Note: the PDK is modified. The flow below ran on ASAP7 with modified .lib files, in which the cells' delays, pin capacitances and power were randomly rescaled. The results are therefore not those of the original ASAP7. The other PDK files (.lef, .gds, wire RC) are unchanged.

`config.mk`:
```
export PLATFORM = asap7
export DESIGN_NAME = pipeline_ctrl
export DESIGN_NICKNAME = d
export VERILOG_FILES = /design/src/rtl/pipeline_ctrl.sv
export SDC_FILE = /design/constraint.sdc
export NUM_CORES = 1
export LEC_CHECK = 0
export BC_NLDM_LIB_FILES = /design/modified/asap7sc7p5t_AO_RVT_FF_nldm_211120.lib /design/modified/asap7sc7p5t_INVBUF_RVT_FF_nldm_220122.lib /design/modified/asap7sc7p5t_OA_RVT_FF_nldm_211120.lib /design/modified/asap7sc7p5t_SIMPLE_RVT_FF_nldm_211120.lib /design/modified/asap7sc7p5t_SEQ_RVT_FF_nldm_220123.lib
export BUFFER_PORTS_ARGS = -buffer_cell BUFx2_ASAP7_75t_R
export CAP_MARGIN = 20
export CORE_AREA = 1 1 12.9 13.1
export CORNER = BC
export CTS_BUF_LIST = BUFx8_ASAP7_75t_R
export DETAILED_ROUTE_END_ITERATION = 6
export DIE_AREA = 0 0 13.9 14.1
export PLACE_DENSITY = 0.5
export SETUP_SLACK_MARGIN = 15.0
export SYNTH_ARGS = -nofsm -noshare
export SYNTH_HDL_FRONTEND = slang
export SYNTH_SLANG_ARGS = --single-unit
```
`constraint.sdc`:
```
# times in ps, capacitances in fF
create_clock -name clk -period 530 [get_ports clk]
set_input_delay 26.5 -clock clk [delete_from_list [all_inputs] [get_ports clk]]
set_output_delay 26.5 -clock clk [all_outputs]
set_load 2 [all_outputs]
```
`src/rtl/pipeline_ctrl.sv`:
```
// Pipeline sequencing controller: per-stage load/squash strobes, PC control,
// one-entry fetch skid buffer and two saturating performance counters.
module pipeline_ctrl (
   input  logic        clk,
   input  logic        reset,
   input  logic        i_resp,
   input  logic [15:0] i_rdata,
   output logic        i_read,
   output logic [15:0] ifid_instr,
   input  logic        d_req,
   input  logic        d_resp,
   input  logic        br_taken,
   input  logic        idex_mem_read,
   input  logic [2:0]  idex_dest,
   input  logic [2:0]  ifid_src1,
   input  logic [2:0]  ifid_src2,
   input  logic        ifid_use1,
   input  logic        ifid_use2,
   output logic        load_pc,
   output logic        pc_sel_target,
   output logic        load_ifid,
   output logic        load_idex,
   output logic        load_exme,
   output logic        load_mewb,
   output logic        flush_ifid,
   output logic        flush_idex,
   output logic        flush_exme,
   input  logic        cnt_clear,
   output logic [15:0] stall_cnt,
   output logic [15:0] flush_cnt,
   output logic        o_dbg_held
);

   typedef enum logic {ST_FETCH = 1'b0, ST_HELD = 1'b1} state_t;

   state_t      r_state;
   state_t      w_state_nxt;
   logic [15:0] r_buf;
   logic [15:0] r_stall_cnt;
   logic [15:0] r_flush_cnt;
   logic        w_dstall;
   logic        w_lu;
   logic        w_fvalid;
   logic        w_br_wait;
   logic        w_capture;
   logic        w_redirect;

   assign w_dstall  = d_req & ~d_resp;
   assign w_lu      = idex_mem_read &
                      ((ifid_use1 & (ifid_src1 == idex_dest)) |
                       (ifid_use2 & (ifid_src2 == idex_dest)));
   assign w_fvalid  = (r_state == ST_HELD) | i_resp;
   // The I-cache cannot abort, so a branch waits for the wrong-path fetch to land.
   assign w_br_wait = br_taken & (r_state == ST_FETCH) & ~i_resp;

   always_ff @(posedge clk or posedge reset) begin
      if (reset) r_state <= ST_FETCH;
      else       r_state <= w_state_nxt;
   end

   always_comb begin
      w_state_nxt = r_state;
      w_capture   = 1'b0;
      w_redirect  = 1'b0;
      if (w_dstall) begin
         if (r_state == ST_FETCH && i_resp) begin
            w_capture   = 1'b1;
            w_state_nxt = ST_HELD;
         end
      end else if (w_br_wait) begin
         w_state_nxt = r_state;
      end else if (br_taken) begin
         w_redirect  = 1'b1;
         w_state_nxt = ST_FETCH;
      end else if (w_lu) begin
         if (r_state == ST_FETCH && i_resp) begin
            w_capture   = 1'b1;
            w_state_nxt = ST_HELD;
         end
      end else if (!w_fvalid) begin
         w_state_nxt = r_state;
      end else begin
         w_state_nxt = ST_FETCH;
      end
   end

   always_comb begin
      load_pc       = 1'b0;
      pc_sel_target = 1'b0;
      load_ifid     = 1'b0;
      load_idex     = 1'b0;
      load_exme     = 1'b0;
      load_mewb     = 1'b0;
      flush_ifid    = 1'b0;
      flush_idex    = 1'b0;
      flush_exme    = 1'b0;
      if (reset) begin
         flush_ifid = 1'b1;
         flush_idex = 1'b1;
         flush_exme = 1'b1;
      end else if (w_dstall || w_br_wait) begin
         load_pc = 1'b0;
      end else if (br_taken) begin
         load_pc       = 1'b1;
         pc_sel_target = 1'b1;
         load_ifid     = 1'b1;
         load_idex     = 1'b1;
         load_exme     = 1'b1;
         load_mewb     = 1'b1;
         flush_ifid    = 1'b1;
         flush_idex    = 1'b1;
         flush_exme    = 1'b1;
      end else if (w_lu) begin
         load_idex  = 1'b1;
         flush_idex = 1'b1;
         load_exme  = 1'b1;
         load_mewb  = 1'b1;
      end else if (!w_fvalid) begin
         load_ifid  = 1'b1;
         flush_ifid = 1'b1;
         load_idex  = 1'b1;
         load_exme  = 1'b1;
         load_mewb  = 1'b1;
      end else begin
         load_pc   = 1'b1;
         load_ifid = 1'b1;
         load_idex = 1'b1;
         load_exme = 1'b1;
         load_mewb = 1'b1;
      end
   end

   // A redirect clears the buffer so a stale instruction can never resurface.
   always_ff @(posedge clk or posedge reset) begin
      if (reset)           r_buf <= 16'h0000;
      else if (w_capture)  r_buf <= i_rdata;
      else if (w_redirect) r_buf <= 16'h0000;
   end

   always_ff @(posedge clk or posedge reset) begin
      if (reset) begin
         r_stall_cnt <= 16'h0000;
         r_flush_cnt <= 16'h0000;
      end else if (cnt_clear) begin
         r_stall_cnt <= 16'h0000;
         r_flush_cnt <= 16'h0000;
      end else begin
         if (!load_pc && r_stall_cnt != 16'hFFFF) r_stall_cnt <= r_stall_cnt + 16'd1;
         if (w_redirect && r_flush_cnt != 16'hFFFF) r_flush_cnt <= r_flush_cnt + 16'd1;
      end
   end

   assign i_read     = ~reset & (r_state == ST_FETCH);
   assign ifid_instr = (r_state == ST_HELD) ? r_buf : i_rdata;
   assign stall_cnt  = r_stall_cnt;
   assign flush_cnt  = r_flush_cnt;
   assign o_dbg_held = (r_state == ST_HELD);

endmodule

```
`asap7_excerpts/config.mk`:
```
# Some lines of asap7/config.mk
# The design's config.mk overrides what is set with ?=.
export DONT_USE_CELLS          = *x1p*_ASAP7* *xp*_ASAP7*
export DONT_USE_CELLS          += SDF* ICG*
export IO_PLACER_H             ?= M4
export IO_PLACER_V             ?= M5
export MIN_ROUTING_LAYER       ?= M2
export MIN_CLK_ROUTING_LAYER   ?= M4
export MAX_ROUTING_LAYER       ?= M7
```
`asap7_excerpts/tech.lef`:
```
# Some lines of asap7/lef/asap7_tech_1x_201209.lef
LAYER M1
  TYPE ROUTING ;
  DIRECTION VERTICAL ;
  PITCH 0.036 ;
  WIDTH 0.018 ;
END M1
LAYER M2
  TYPE ROUTING ;
  DIRECTION HORIZONTAL ;
  WIDTH 0.018 ;
  PITCH 0.045 0.036 ;
END M2
LAYER M3
  TYPE ROUTING ;
  DIRECTION VERTICAL ;
  PITCH 0.036 ;
  WIDTH 0.018 ;
END M3
LAYER M4
  TYPE ROUTING ;
  DIRECTION HORIZONTAL ;
  PITCH 0.048 ;
  WIDTH 0.024 ;
END M4
LAYER M5
  TYPE ROUTING ;
  DIRECTION VERTICAL ;
  PITCH 0.048 ;
  WIDTH 0.024 ;
END M5
LAYER M6
  TYPE ROUTING ;
  DIRECTION HORIZONTAL ;
  PITCH 0.064 ;
  WIDTH 0.032 ;
END M6
LAYER M7
  TYPE ROUTING ;
  DIRECTION VERTICAL ;
  PITCH 0.064 ;
  WIDTH 0.032 ;
  TYPE ROUTING ;
  DIRECTION VERTICAL ;
END M7
# Some lines of asap7/lef/asap7sc7p5t_28_R_1x_220121a.lef
SITE asap7sc7p5t
  CLASS CORE ;
  SIZE 0.054 BY 0.270 ;
END asap7sc7p5t
```
`asap7_excerpts/setRC.tcl`:
```
# Some lines of asap7/setRC.tcl
# kohm/um and fF/um, for estimates until the routed wires are extracted.
set_layer_rc -layer M2 -resistance 4.62311E-02 -capacitance 1.84542E-01
set_layer_rc -layer M3 -resistance 3.63251E-02 -capacitance 1.53955E-01
set_layer_rc -layer M4 -resistance 2.03083E-02 -capacitance 1.89434E-01
set_layer_rc -layer M5 -resistance 1.93005E-02 -capacitance 1.71593E-01
set_layer_rc -layer M6 -resistance 1.18619E-02 -capacitance 1.76146E-01
set_layer_rc -layer M7 -resistance 1.25311E-02 -capacitance 1.47030E-01
set_wire_rc -signal -resistance 3.23151E-02 -capacitance 1.73323E-01
set_wire_rc -clock -resistance 5.13971E-02 -capacitance 1.44549E-01
```
`asap7_excerpts/modified/cells.lib`:
```
/* modified .lib: these are not the original PDK's values */
/* An excerpt, not the whole library; the values are the modified ones that the flow read. Cells:
   for some kinds of gate, the type with the most instances after synthesis of the first run. It
   also covers part of the worst setup path after synthesis of the first run. Delay tables are given
   for some arcs of that path, cut to the rows and columns near its slews and loads. Further tables
   are examples, with their first few index points only. All files have the units and conditions of
   the first. Other cells, attributes and tables are omitted. */
/* /design/modified/asap7sc7p5t_AO_RVT_FF_nldm_211120.lib (modified) */
library (asap7sc7p5t_AO_RVT_FF_nldm_211120) {
  delay_model : table_lookup;
  capacitive_load_unit (1,ff);
  leakage_power_unit : "1pW";
  time_unit : "1ps";
  voltage_unit : "1V";
  input_threshold_pct_fall : 50;
  input_threshold_pct_rise : 50;
  nom_voltage : 0.77;
  output_threshold_pct_fall : 50;
  output_threshold_pct_rise : 50;
  slew_lower_threshold_pct_fall : 10;
  slew_lower_threshold_pct_rise : 10;
  slew_upper_threshold_pct_fall : 90;
  slew_upper_threshold_pct_rise : 90;
  lu_table_template (delay_template_7x7_x1) {
    variable_1 : input_net_transition;
    variable_2 : total_output_net_capacitance;
  }
  power_lut_template (power_template_7x7_x1) {
    variable_1 : input_transition_time;
    variable_2 : total_output_net_capacitance;
  }
  cell (AO21x1_ASAP7_75t_R) {
    area : 0.08748;
    leakage_power () {
      value : 80.3748;
    }
    pin (Y) {
      direction : output;
      function : "(A1 * A2) + (B)";
      timing () {
        related_pin : "A1";
        timing_sense : positive_unate;
        timing_type : combinational;
        cell_rise (delay_template_7x7_x1) {
          index_1 ("5, 10");
          index_2 ("0.72, 1.44");
          values ( \
            "6.64497, 7.87082", \
            "7.11812, 8.34597" \
          );
        }
      }
      internal_power () {
        related_pin : "B";
        when : "(!A1 * !A2)";
        rise_power (power_template_7x7_x1) {
          index_1 ("5, 10");
          index_2 ("0.72, 1.44, 2.88");
          values ( \
            "0.151967, 0.159116, 0.165316", \
            "0.14467, 0.150553, 0.15697" \
          );
        }
      }
    }
    pin (A1) {
      direction : input;
      capacitance : 0.589008;
    }
    pin (A2) {
      direction : input;
      capacitance : 0.602464;
    }
    pin (B) {
      direction : input;
      capacitance : 0.60274;
    }
  }
}
/* /design/modified/asap7sc7p5t_INVBUF_RVT_FF_nldm_220122.lib (modified) */
library (asap7sc7p5t_INVBUF_RVT_FF_nldm_211120) {
  lu_table_template (delay_template_7x7_x1) {
    variable_1 : input_net_transition;
    variable_2 : total_output_net_capacitance;
  }
  power_lut_template (power_template_7x7_x1) {
    variable_1 : input_transition_time;
    variable_2 : total_output_net_capacitance;
  }
  cell (BUFx2_ASAP7_75t_R) {
    area : 0.0729;
    leakage_power () {
      value : 92.1973;
    }
    pin (Y) {
      direction : output;
      function : "A";
      timing () {
        related_pin : "A";
        timing_sense : positive_unate;
        timing_type : combinational;
        cell_rise (delay_template_7x7_x1) {
          index_1 ("10, 20");
          index_2 ("1.44, 2.88, 5.76");
          values ( \
            "7.90625, 9.17505, 11.432", \
            "9.40924, 10.6701, 12.9214" \
          );
        }
      }
    }
    pin (A) {
      direction : input;
      capacitance : 0.790548;
    }
  }
  cell (INVx1_ASAP7_75t_R) {
    area : 0.04374;
    leakage_power () {
      value : 34.247;
    }
    pin (Y) {
      direction : output;
      function : "!A";
      timing () {
        related_pin : "A";
        timing_sense : negative_unate;
        timing_type : combinational;
        cell_rise (delay_template_7x7_x1) {
          index_1 ("5, 10, 20");
          index_2 ("11.52, 23.04, 46.08");
          values ( \
            "29.9138, 56.7907, 110.411", \
            "31.3899, 58.1893, 111.888", \
            "34.4534, 61.1903, 114.861" \
          );
        }
      }
      internal_power () {
        related_pin : "A";
        rise_power (power_template_7x7_x1) {
          index_1 ("5, 10, 20");
          index_2 ("0.72, 1.44, 2.88");
          values ( \
            "0.251344, 0.258861, 0.265029", \
            "0.242001, 0.246525, 0.251104", \
            "0.245264, 0.247032, 0.248507" \
          );
        }
      }
    }
    pin (A) {
      direction : input;
      capacitance : 0.895668;
    }
  }
}
/* /design/modified/asap7sc7p5t_OA_RVT_FF_nldm_211120.lib (modified) */
library (asap7sc7p5t_OA_RVT_FF_nldm_211120) {
  lu_table_template (delay_template_7x7_x1) {
    variable_1 : input_net_transition;
    variable_2 : total_output_net_capacitance;
  }
  cell (OAI21x1_ASAP7_75t_R) {
    area : 0.11664;
    leakage_power () {
      value : 92.4903;
    }
    pin (Y) {
      direction : output;
      function : "(!A1 * !A2) + (!B)";
      timing () {
        related_pin : "A1";
        timing_sense : negative_unate;
        timing_type : combinational;
        cell_rise (delay_template_7x7_x1) {
          index_1 ("5, 10");
          index_2 ("0.72, 1.44, 2.88");
          values ( \
            "4.19326, 5.24702, 7.28585", \
            "5.02124, 6.05847, 8.10354" \
          );
        }
      }
    }
    pin (A1) {
      direction : input;
      capacitance : 1.1029;
    }
    pin (A2) {
      direction : input;
      capacitance : 0.960239;
    }
    pin (B) {
      direction : input;
      capacitance : 1.22721;
    }
  }
}
/* /design/modified/asap7sc7p5t_SIMPLE_RVT_FF_nldm_211120.lib (modified) */
library (asap7sc7p5t_SIMPLE_RVT_FF_nldm_250407) {
  lu_table_template (delay_template_7x7) {
    variable_1 : input_net_transition;
    variable_2 : total_output_net_capacitance;
  }
  cell (AND2x2_ASAP7_75t_R) {
    area : 0.08748;
    cell_leakage_power : 93.2173;
    leakage_power () {
      value : 93.2173;
    }
    pin (Y) {
      direction : output;
      function : "(A * B)";
      timing () {
        related_pin : "A";
        timing_sense : positive_unate;
        timing_type : combinational;
        cell_rise (delay_template_7x7) {
          index_1 ("160, 320");
          index_2 ("2.88, 5.76, 11.52");
          values ( \
            "20.7188, 23.8971, 29.5211", \
            "23.3589, 26.8008, 32.5667" \
          );
        }
      }
    }
    pin (A) {
      direction : input;
      capacitance : 0.571182;
    }
    pin (B) {
      direction : input;
      capacitance : 0.582781;
    }
  }
  cell (NAND2x1_ASAP7_75t_R) {
    area : 0.08748;
    cell_leakage_power : 51.116;
    leakage_power () {
      value : 51.116;
    }
    pin (Y) {
      direction : output;
      function : "(!A) + (!B)";
      timing () {
        related_pin : "A";
        timing_sense : negative_unate;
        timing_type : combinational;
        cell_rise (delay_template_7x7) {
          index_1 ("5, 10, 20");
          index_2 ("0.72, 1.44");
          values ( \
            "4.88561, 6.14704", \
            "5.91821, 7.18717", \
            "7.74541, 9.25527" \
          );
        }
      }
    }
    pin (A) {
      direction : input;
      capacitance : 1.21925;
    }
    pin (B) {
      direction : input;
      capacitance : 1.22102;
    }
  }
  cell (NOR2x1_ASAP7_75t_R) {
    area : 0.08748;
    cell_leakage_power : 36.6983;
    leakage_power () {
      value : 36.6983;
    }
    pin (Y) {
      direction : output;
      function : "(!A * !B)";
      timing () {
        related_pin : "A";
        timing_sense : negative_unate;
        timing_type : combinational;
        cell_rise (delay_template_7x7) {
          index_1 ("5, 10, 20");
          index_2 ("0.72, 1.44");
          values ( \
            "4.32459, 5.52863", \
            "5.10138, 6.34385", \
            "6.10214, 7.5835" \
          );
        }
      }
    }
    pin (A) {
      direction : input;
      capacitance : 0.980496;
    }
    pin (B) {
      direction : input;
      capacitance : 0.993771;
    }
  }
  cell (OR3x1_ASAP7_75t_R) {
    area : 0.08748;
    cell_leakage_power : 74.2628;
    leakage_power () {
      value : 74.2628;
    }
    pin (Y) {
      direction : output;
      function : "(A) + (B) + (C)";
      timing () {
        related_pin : "A";
        timing_sense : positive_unate;
        timing_type : combinational;
        cell_rise (delay_template_7x7) {
          index_1 ("5, 10, 20");
          index_2 ("0.72, 1.44");
          values ( \
            "8.18813, 9.8942", \
            "9.3416, 11.0498", \
            "10.9172, 12.65" \
          );
        }
      }
    }
    pin (A) {
      direction : input;
      capacitance : 0.673306;
    }
    pin (B) {
      direction : input;
      capacitance : 0.631583;
    }
    pin (C) {
      direction : input;
      capacitance : 0.665656;
    }
  }
  cell (TIEHIx1_ASAP7_75t_R) {
    area : 0.04374;
    cell_leakage_power : 0.830252;
    leakage_power () {
      value : 0.830252;
    }
    pin (H) {
      direction : output;
      function : "1";
    }
  }
  cell (XNOR2x2_ASAP7_75t_R) {
    area : 0.16038;
    cell_leakage_power : 114.23;
    leakage_power () {
      value : 114.23;
    }
    pin (Y) {
      direction : output;
      function : "(A * B) + (!A * !B)";
      timing () {
        related_pin : "A";
        timing_sense : non_unate;
        timing_type : combinational;
        cell_rise (delay_template_7x7) {
          index_1 ("5, 10");
          index_2 ("1.44, 2.88, 5.76");
          values ( \
            "16.5882, 18.4022, 21.6588", \
            "17.5126, 19.3308, 22.5842" \
          );
        }
      }
    }
    pin (A) {
      direction : input;
      capacitance : 1.21211;
    }
    pin (B) {
      direction : input;
      capacitance : 1.13606;
    }
  }
}
/* /design/modified/asap7sc7p5t_SEQ_RVT_FF_nldm_220123.lib (modified) */
library (asap7sc7p5t_SEQ_RVT_FF_nldm_220123) {
  lu_table_template (delay_template_7x7) {
    variable_1 : input_net_transition;
    variable_2 : total_output_net_capacitance;
  }
  power_lut_template (passive_power_template_7x1) {
    variable_1 : input_transition_time;
  }
  cell (DFFASRHQNx1_ASAP7_75t_R) {
    area : 0.37908;
    leakage_power () {
      value : 204.018;
    }
    pin (QN) {
      direction : output;
      function : "IQN";
      timing () {
        related_pin : "CLK";
        timing_sense : non_unate;
        timing_type : rising_edge;
        cell_rise (delay_template_7x7) {
          index_1 ("5, 10, 20");
          index_2 ("0.72, 1.44, 2.88");
          values ( \
            "28.4468, 31.1664, 35.6552", \
            "29.6134, 32.3408, 36.8317", \
            "31.6984, 34.4261, 38.9166" \
          );
        }
      }
    }
    pin (CLK) {
      direction : input;
      capacitance : 0.493089;
      internal_power () {
        when : "(!D * !RESETN * !SETN * !QN)";
        rise_power (passive_power_template_7x1) {
          index_1 ("5, 10");
          values ( \
            "0.491715, 0.4846" \
          );
        }
      }
    }
    pin (D) {
      direction : input;
      capacitance : 0.61096;
    }
    pin (RESETN) {
      direction : input;
      capacitance : 0.786851;
    }
    pin (SETN) {
      direction : input;
      capacitance : 1.14117;
    }
    ff (IQN,IQNN) {
      clear : "!SETN";
      clocked_on : "CLK";
      next_state : "!D";
      preset : "!RESETN";
    }
  }
}
```
The following results are with the modified .lib, not the original.
---- After elaboration in Yosys (flattened, before gate mapping) ----
Index checks and enable logic that the tools add are counted.
word-level totals
  output and inout port bits .............. 59
  register bits ........................... 49
  input bits .............................. 35
  logic and storage cells ................. 78
operators by class
  add/subtract/negate cells ............... 2
  reduce and logical (&&, ||, !) cells .... 10
  bitwise gates (word level) .............. 13
  mux-type cells .......................... 44
  equal/unequal tests ..................... 5
operator list
  cell                   count
  $mux 16                7
  $mux 1                 37
  $add 16x1->16 const B  2
  $ne 16x16->1 const B   2
  $and 1x1->1            7
  $eq 3x3->1             2
  $reduce_bool 2->1      3
  $not 1->1              4
  $reduce_bool 4->1      1
  $logic_and 1x1->1      3
  $ne 2x2->1 const B     1
  $or 1x1->1             2
  $reduce_and 2->1       1
  $logic_not 1->1        1
  $logic_or 1x1->1       1

---- Depth between registers and ports, before layout ----
Gate-level depths: netlist of the first run.
  depth in word-level cells ............... 12
  depth in mapped cells ................... 8
  mapped depth without buffers ............ 6

---- Worst setup path after synthesis of the first run ----
No wires, ideal clock.
  path type ............................... in2out
  from .................................... input port reset
  to ...................................... output port load_idex
  cell stages on the path ................. 3
  data required time ...................... 503.5 ps
  slack ................................... 347.3 ps
  buffers on the path ..................... 1
  data arrival time ....................... 156.2 ps
  path through ............................ INVx1 -> AND2x2 -> BUFx2
between the ends
  word-level cells in the longest chain between the ends .. 1
RTL lines
  item                line  text
  start: declaration  5     input logic reset,
  $mux 1              n/a
  end: declaration    22    output logic load_idex,
Every way passes these cells.

---- Final worst setup path of the first run ----
  from .................................... register r_state, in the netlist o_dbg_held
  to ...................................... output port ifid_instr[10]
between the ends
  word-level cells in the longest chain between the ends .. 1
RTL lines
  item                      line  text
  start: declaration        36    state_t r_state;
  start signal: assignment  58    else r_state <= w_state_nxt;
  $mux 16                   154   assign ifid_instr = (r_state == ST_HELD) ? r_buf : i_rdata;
  end: declaration          9     output logic [15:0] ifid_instr,
Every way passes these cells.

---- Use of the excerpt's cells after synthesis of the first run ----
cells by type
  cell                           count  area of all instances (µm²)
  INVx1                          55     2.406
  DFFASRHQNx1                    49     18.575
  AO21x1                         41     3.587
  AND2x2                         27     2.362
  OAI21x1                        16     1.866
  BUFx2                          15     1.094
  XNOR2x2                        12     1.925
  OR3x1                          12     1.050
  NOR2x1                         10     0.875
  NAND2x1                        2      0.175
  TIEHIx1                        1      0.044
  types not in the excerpt (19)  82     8.792
  all cells                      322    42.749

---- Cell delays on the worst setup path before layout of the first run ----
No wires, ideal clock.
launch
  path type ............................... in2out
  input arrival ........................... 26.5 ps
arc by arc
  cell    timing arc  edges       slew at the input (ps)  load capacitance (fF)  cell delay (ps)  output arrival (ps)
  INVx1   A->Y        fall->rise  0.0                     41.55                  98.4             124.9
  AND2x2  A->Y        rise->rise  219.9                   3.58                   22.5             147.4
  BUFx2   A->Y        rise->rise  12.6                    2.00                   8.8              156.2
end of the path
  data arrival time ....................... 156.2 ps
  data required time ...................... 503.5 ps
  slack ................................... 347.3 ps

The following results are with the modified .lib, not the original.
==> metrics.md, run 1 <==
| Metric | Value |
|---|---|
| Status | `complete, no violations` |
| Fmax | `5140 MHz` |
| Hold_ws | `8.22 ps` |
| Post-synth cell types | `30` |
| Largest stage delay on the critical path | `64 ps` |
| Post-synth top area cell | `DFFASRHQNx1` |
| Post-CTS Hold Buffers | `0` |
| Clock Pin Slew Worst Setup and Hold Paths | `10 ps` |
| RSZ-0062 raised after global routing | `false` |
| Die area | `196 sq um` |
| CP Max Fanout | `21` |
| Final ANT Viol Nets | `0` |
| Global-route wire length before repair | `1570 um` |
| Worst hold path type | `in2reg` |
| Peak supply drop | `1.79 mV` |
| Max Cap Viol | `0` |
| Synth area leaders | `DFFASRHQNx1 43%, AO21x1 8.4%, INVx1 5.6%` |
| Area share of the largest cell type after synthesis | `43.5%` |
| Pre-antenna DRT Iters | `3` |
| CORE AREA | `140 sq um` |
| Leak | `27.9 nW` |
| CP endpoint kind | `primary output` |
| Clock Tree Buf Depth | `2` |
| Total gr overflow | `0` |
| Die width | `13.9 um` |
| PostCTS Resize Cnt | `0` |
| Global Route Usage Sum | `6.29%` |
| Delay-heaviest family, CP | `flip-flops` |
| Initial Utilization | `30.4%` |
| Die Height | `14.1 um` |
| Post-CTS setup buffer count | `0` |
| Required @ worst endpoint | `503 ps` |
| Reg2Reg Setup Slack | `336 ps` |
| Vias | `3349` |
| WS Path Type | `reg2out` |
| Synthesized instance count | `322` |
| Critical-path cell list | `INVx1, AO21x1, BUFx2` |
| Relative slew slack | `71.7%` |
| WP data arrival | `168 ps` |
| CTS tree | `done` |
| Dpl hpwl | `713 um` |
| Area after DPL | `53.0 sq um` |
| Placed Cells | `536` |
| Port buffer count | `93` |
| Average cell area after synthesis | `0.133 sq um` |
| Vias per cell | `6.17` |
| Non-Filler Instances | `543` |
| Number of I/O pins | `94` |
| Sequential cell area fraction in the yosys report | `43.5%` |
| Share of layout cells above drive strength 1 | `37.4%` |
| Layout overhead on the synthesized area | `26.7%` |
| Setup crit start kind | `flip-flop` |
| Min Tclk post-route | `195 ps` |
| Total DRC errors in the routed layout | `0` |
| Pwr per Cell Area | `6730 nW/um^2` |
| Final #Nets | `490` |
| TritonCTS Buffers | `5` |
| Yosys reg bits | `49` |
| Post-route design area | `54.2 sq um` |
| Worst slew pin tran | `90.5 ps` |
| Routability Congestion | `0.512` |
| Syn. warnings | `1` |
| CTS H-tree depth | `2` |
| Final Max Slew Viols | `0` |
| Clock latency on the worst-skew pair | `22 ps` |
| CTS Sinks | `49` |
| DRT iter0 DRCs | `18` |
| Clock root buffer | `BUFx8` |
| Final TNS setup | `0 ps` |
| CP Buf/Inv Count | `2` |
| Slowest cell on crit path | `DFFASRHQNx1` |
| Synth Cell Area | `42.7 sq um` |
| Clock skew | `2.00 ps` |
| Period utilization | `36.7%` |
| Final Hold Viols | `0` |
| Antenna diodes | `0` |
| Row Count | `44` |
| Largest net degree at the start of global routing | `41` |
| Vias in the first global route | `3206` |
| Routed wire length per instance | `1.79 um` |
| Final setup fails | `0` |
| Final WL | `970 um` |
stage by stage:
stage | setup WS (ps) | total power [mW] | util [%]
floorplan | 347 | 0.206 | -
global placement | 341 | 0.230 | 37.8
detailed placement | 338 | 0.230 | 37.8
CTS | 333 | 0.369 | 38.5
global route | 323 | 0.376 | 38.5
finish | 335 | 0.365 | 38.5
cell type report:
class                           count  area, sq um
Fill cell                         762         86.3
Clock buffer                        6         1.05
Tap cell                           88         2.57
Timing Repair Buffer               94         6.87
Multi-Input combinational cell    201         20.5
Tie cell                           49         2.14
Inverter                           55         2.41
Clock inverter                      1       0.0583
Sequential cell                    49         18.6
cells in the final DEF, fill, tap and decap left out, types with 2 or more instances in the layout:
| cell | Yosys | final |
|---|---|---|
| TIEHIx1 | 1 | 49 |
| XNOR2x2 | 12 | 12 |
| DFFASRHQNx1 | 49 | 49 |
| AND2x2 | 27 | 27 |
| AND5x1 | 2 | 2 |
| INVx1 | 55 | 55 |
| AO21x1 | 41 | 41 |
| OR4x1 | 9 | 9 |
| AOI21x1 | 6 | 6 |
| AND3x1 | 24 | 24 |
| OR2x2 | 3 | 3 |
| OR3x1 | 12 | 12 |
| BUFx8 | 0 | 6 |
| NAND2x1 | 2 | 2 |
| OA211x2 | 10 | 10 |
| AND4x1 | 2 | 2 |
| BUFx2 | 15 | 93 |
| AOI211x1 | 2 | 2 |
| OR4x2 | 2 | 2 |
| OR3x4 | 2 | 2 |
| OA21x2 | 9 | 9 |
| OAI21x1 | 16 | 16 |
| NOR2x1 | 10 | 10 |
| OR5x1 | 4 | 4 |
synth_stat cells (all sizes together):
master and n:
AOI211 2, BUF 16, DFFASRHQN 49, OR3 15, AOI221 1, NAND2 2, NOR2 10, AND5 2
OA211 10, OR2 4, XNOR2 13, AND2 27, AND3 24, INV 55, TIEHI 1, AND4 2
OA21 9, OR4 11, OR5 5, AOI21 6, OAI21 16, AO21 42
cells by family after synthesis:
group	share of synthesized area [%]
compound gates	20.8
flops	43.5
xor+xnor	4.91
other cells	0.102
simple gates	22.2
buf+inv	8.53
power breakdown:
| group | switching (mW) | internal [mW] |
|---|---|---|
| logic | 0.0374 | 0.0477 |
| registers | 0.00490 | 0.138 |
| clock network | 0.0481 | 0.0888 |
metal layers:
metal	track usage, %	up-vias	wire length, um
M3	12.4	186	460
M6	0	0	0
M5	2.36	0	46
M7	0	-	0
M2	13.1	1817	378
M4	2.97	53	85
M1	-	1293	-
sequential cells by signal (all words and copies together) (netlist names):
signal / flops
flush_cnt: 16
o_dbg_held: 1
r_buf: 16
stall_cnt: 16
final timing paths:
| path | start | depth (start not counted) | endpoint |
|---|---|---|---|
| max reg2reg | flush_cnt[0]$_DFFE_PP0P_ | 6 | flush_cnt[6]$_DFFE_PP0P_ |
| max | o_dbg_held$_DFFE_PP0P_ | 3 | ifid_instr[10] |
| min reg2reg | flush_cnt[15]$_DFFE_PP0P_ | 1 | flush_cnt[15]$_DFFE_PP0P_ |
| min in group asynchronous | reset | 2 | stall_cnt[1]$_DFFE_PP0P_ |
| max in group asynchronous | reset | 3 | r_buf[9]$_DFFE_PP0P_ |
| min | i_rdata[1] | 2 | r_buf[1]$_DFFE_PP0P_ |
worst register-to-register path: cells and delay by family, from the launching register on:
kind,cells,stage delay [ps]
simple gates,4,99
compound gates,1,24
xor+xnor,1,18
flops,1,42
Power figures use the tool's default switching activity.
==> run 2, diff against run 1 <==
clock period = 180 ps   (was 530 ps; I/O delays follow)
The following results are with the modified .lib, not the original.
==> metrics.md, run 2 (synthesis gave the netlist of run 1 again) <==
| Metric | Value |
|---|---|
| Required @ worst endpoint | `191 ps` |
| Placement Setup Slack | `6.00 ps` |
| Total DRC errors in the routed layout | `0` |
| Peak supply drop | `5.47 mV` |
| RSZ-0062 raised after global routing | `true` |
| CORE AREA | `140 sq um` |
| Period utilization | `92.3%` |
| CP endpoint kind | `flip-flop` |
| Die area | `196 sq um` |
| Routed wire length per instance | `1.71 um` |
| Die width | `13.9 um` |
| CTS Sinks | `49` |
| Fmax | `6020 MHz` |
| CTS H-tree depth | `2` |
| Clock Tree Buf Depth | `2` |
| Layout overhead on the synthesized area | `40.8%` |
| Final Max Slew Viols | `0` |
| Largest net degree at the start of global routing | `42` |
| Vias | `3713` |
| Share of layout cells above drive strength 1 | `46.1%` |
| CTS tree | `done` |
| Final Hold Viols | `0` |
| Global Route Usage Sum | `6.69%` |
| Final worst slack | `13.8 ps` |
| Die Height | `14.1 um` |
| Port buffer count | `93` |
| Placed Cells | `555` |
| Final WL | `1050 um` |
| Worst hold path type | `in2reg` |
| Pwr per Cell Area | `18600 nW/um^2` |
| Final #Nets | `561` |
| Non-Filler Instances | `613` |
| Row Count | `44` |
| DRT iter0 DRCs | `69` |
| Worst slew pin tran | `86.2 ps` |
| Dpl hpwl | `777 um` |
| Clock latency on the worst-skew pair | `21 ps` |
| Max Cap Viol | `0` |
| Relative slew slack | `73.1%` |
| Clock skew | `1.51 ps` |
| Hold_ws | `1.87 ps` |
| Min Tclk post-route | `166 ps` |
| Antenna diodes | `0` |
| Clock Pin Slew Worst Setup and Hold Paths | `8 ps` |
| TritonCTS Buffers | `5` |
| WS Path Type | `reg2reg` |
| Tot Pwr | `1.12 mW` |
| Setup crit start kind | `flip-flop` |
| Total gr overflow | `0` |
| Final TNS setup | `0 ps` |
| Number of I/O pins | `94` |
| Global-route wire length before repair | `1690 um` |
| Clock root buffer | `BUFx8` |
| Vias per cell | `6.06` |
| Pre-antenna DRT Iters | `4` |
| Vias in the first global route | `3593` |
| Routability Congestion | `0.538` |
| Most frequent cells in the layout | `127 x BUFx2, 55 x INVx1, 49 x DFFASRHQNx1, 49 x TIEHIx1, 41 x AO21x1` |
| Initial Utilization | `30.4%` |
| WP data arrival | `177 ps` |
| Commonest non-fill, non-tap cell in the layout | `BUFx2` |
| Status | `complete, no violations` |
| CP Max Fanout | `11` |
| Leak | `34.8 nW` |
| Final ANT Viol Nets | `0` |
| Final setup fails | `0` |
==> run 2: stage by stage <==
stage	cell area (sq um)	utilization [%]
after floorplan	45.1	-
after global placement	55.0	39.1
after detailed placement	55.0	39.1
after CTS	59.3	42.2
after global routing	60.2	42.8
final	60.2	42.8
==> run 2: what timing repair did <==
item                                   CTS  global route
setup endpoints to repair               12            17
pin swaps                                9            10
setup buffers                            9             9
endpoints found under the hold margin   22             0
hold buffers                            34             0
gates resized for setup                  0             1
==> run 2: final cells by class <==
class	instances	area, sq um
repair buffers	165	12.8
inverters	55	2.41
fillers	782	80.3
flip-flops and latches	49	18.6
clock buffers	6	1.05
tie cells	49	2.14
well taps	88	2.57
multi-input cells	201	20.7
==> run 2: metal layers <==
layer,global-route usage [%],part of all wire [%],wire length [um],up-vias
M2,14.2,38,401,2024
M6,0,0,0,0
M3,13.4,48,502,198
M7,0,0,0,-
M5,2.14,4.0,42,0
M1,-,-,-,1434
M4,2.93,9.6,100,57
==> run 2: worst paths after layout <==
kind,start,end,cells past startpoint,slack (ps)
min reg2reg,flush_cnt[15]$_DFFE_PP0P_,flush_cnt[15]$_DFFE_PP0P_,1,30
max in group asynchronous,reset,stall_cnt[8]$_DFFE_PP0P_,3,123
max,stall_cnt[3]$_DFFE_PP0P_,stall_cnt[1]$_DFFE_PP0P_,6,14
min,i_resp,o_dbg_held$_DFFE_PP0P_,3,2
max reg2reg,stall_cnt[3]$_DFFE_PP0P_,stall_cnt[1]$_DFFE_PP0P_,6,14
min in group asynchronous,reset,stall_cnt[0]$_DFFE_PP0P_,2,5
==> run 2: report_power, final <==
part / total [mW] / switching, mW / internal (mW)
registers: 0.415 / 0.00859 / 0.406
logic: 0.313 / 0.127 / 0.186
clock network: 0.394 / 0.135 / 0.259
==> run 2: critical path, cell delays in order (launching register included) <==
cell and delay [ps]:
DFFASRHQNx1 33, OR5x2 34, OR3x2 25, OR5x1 28, OA21x2 14, NAND2x1 6
AND3x1 12
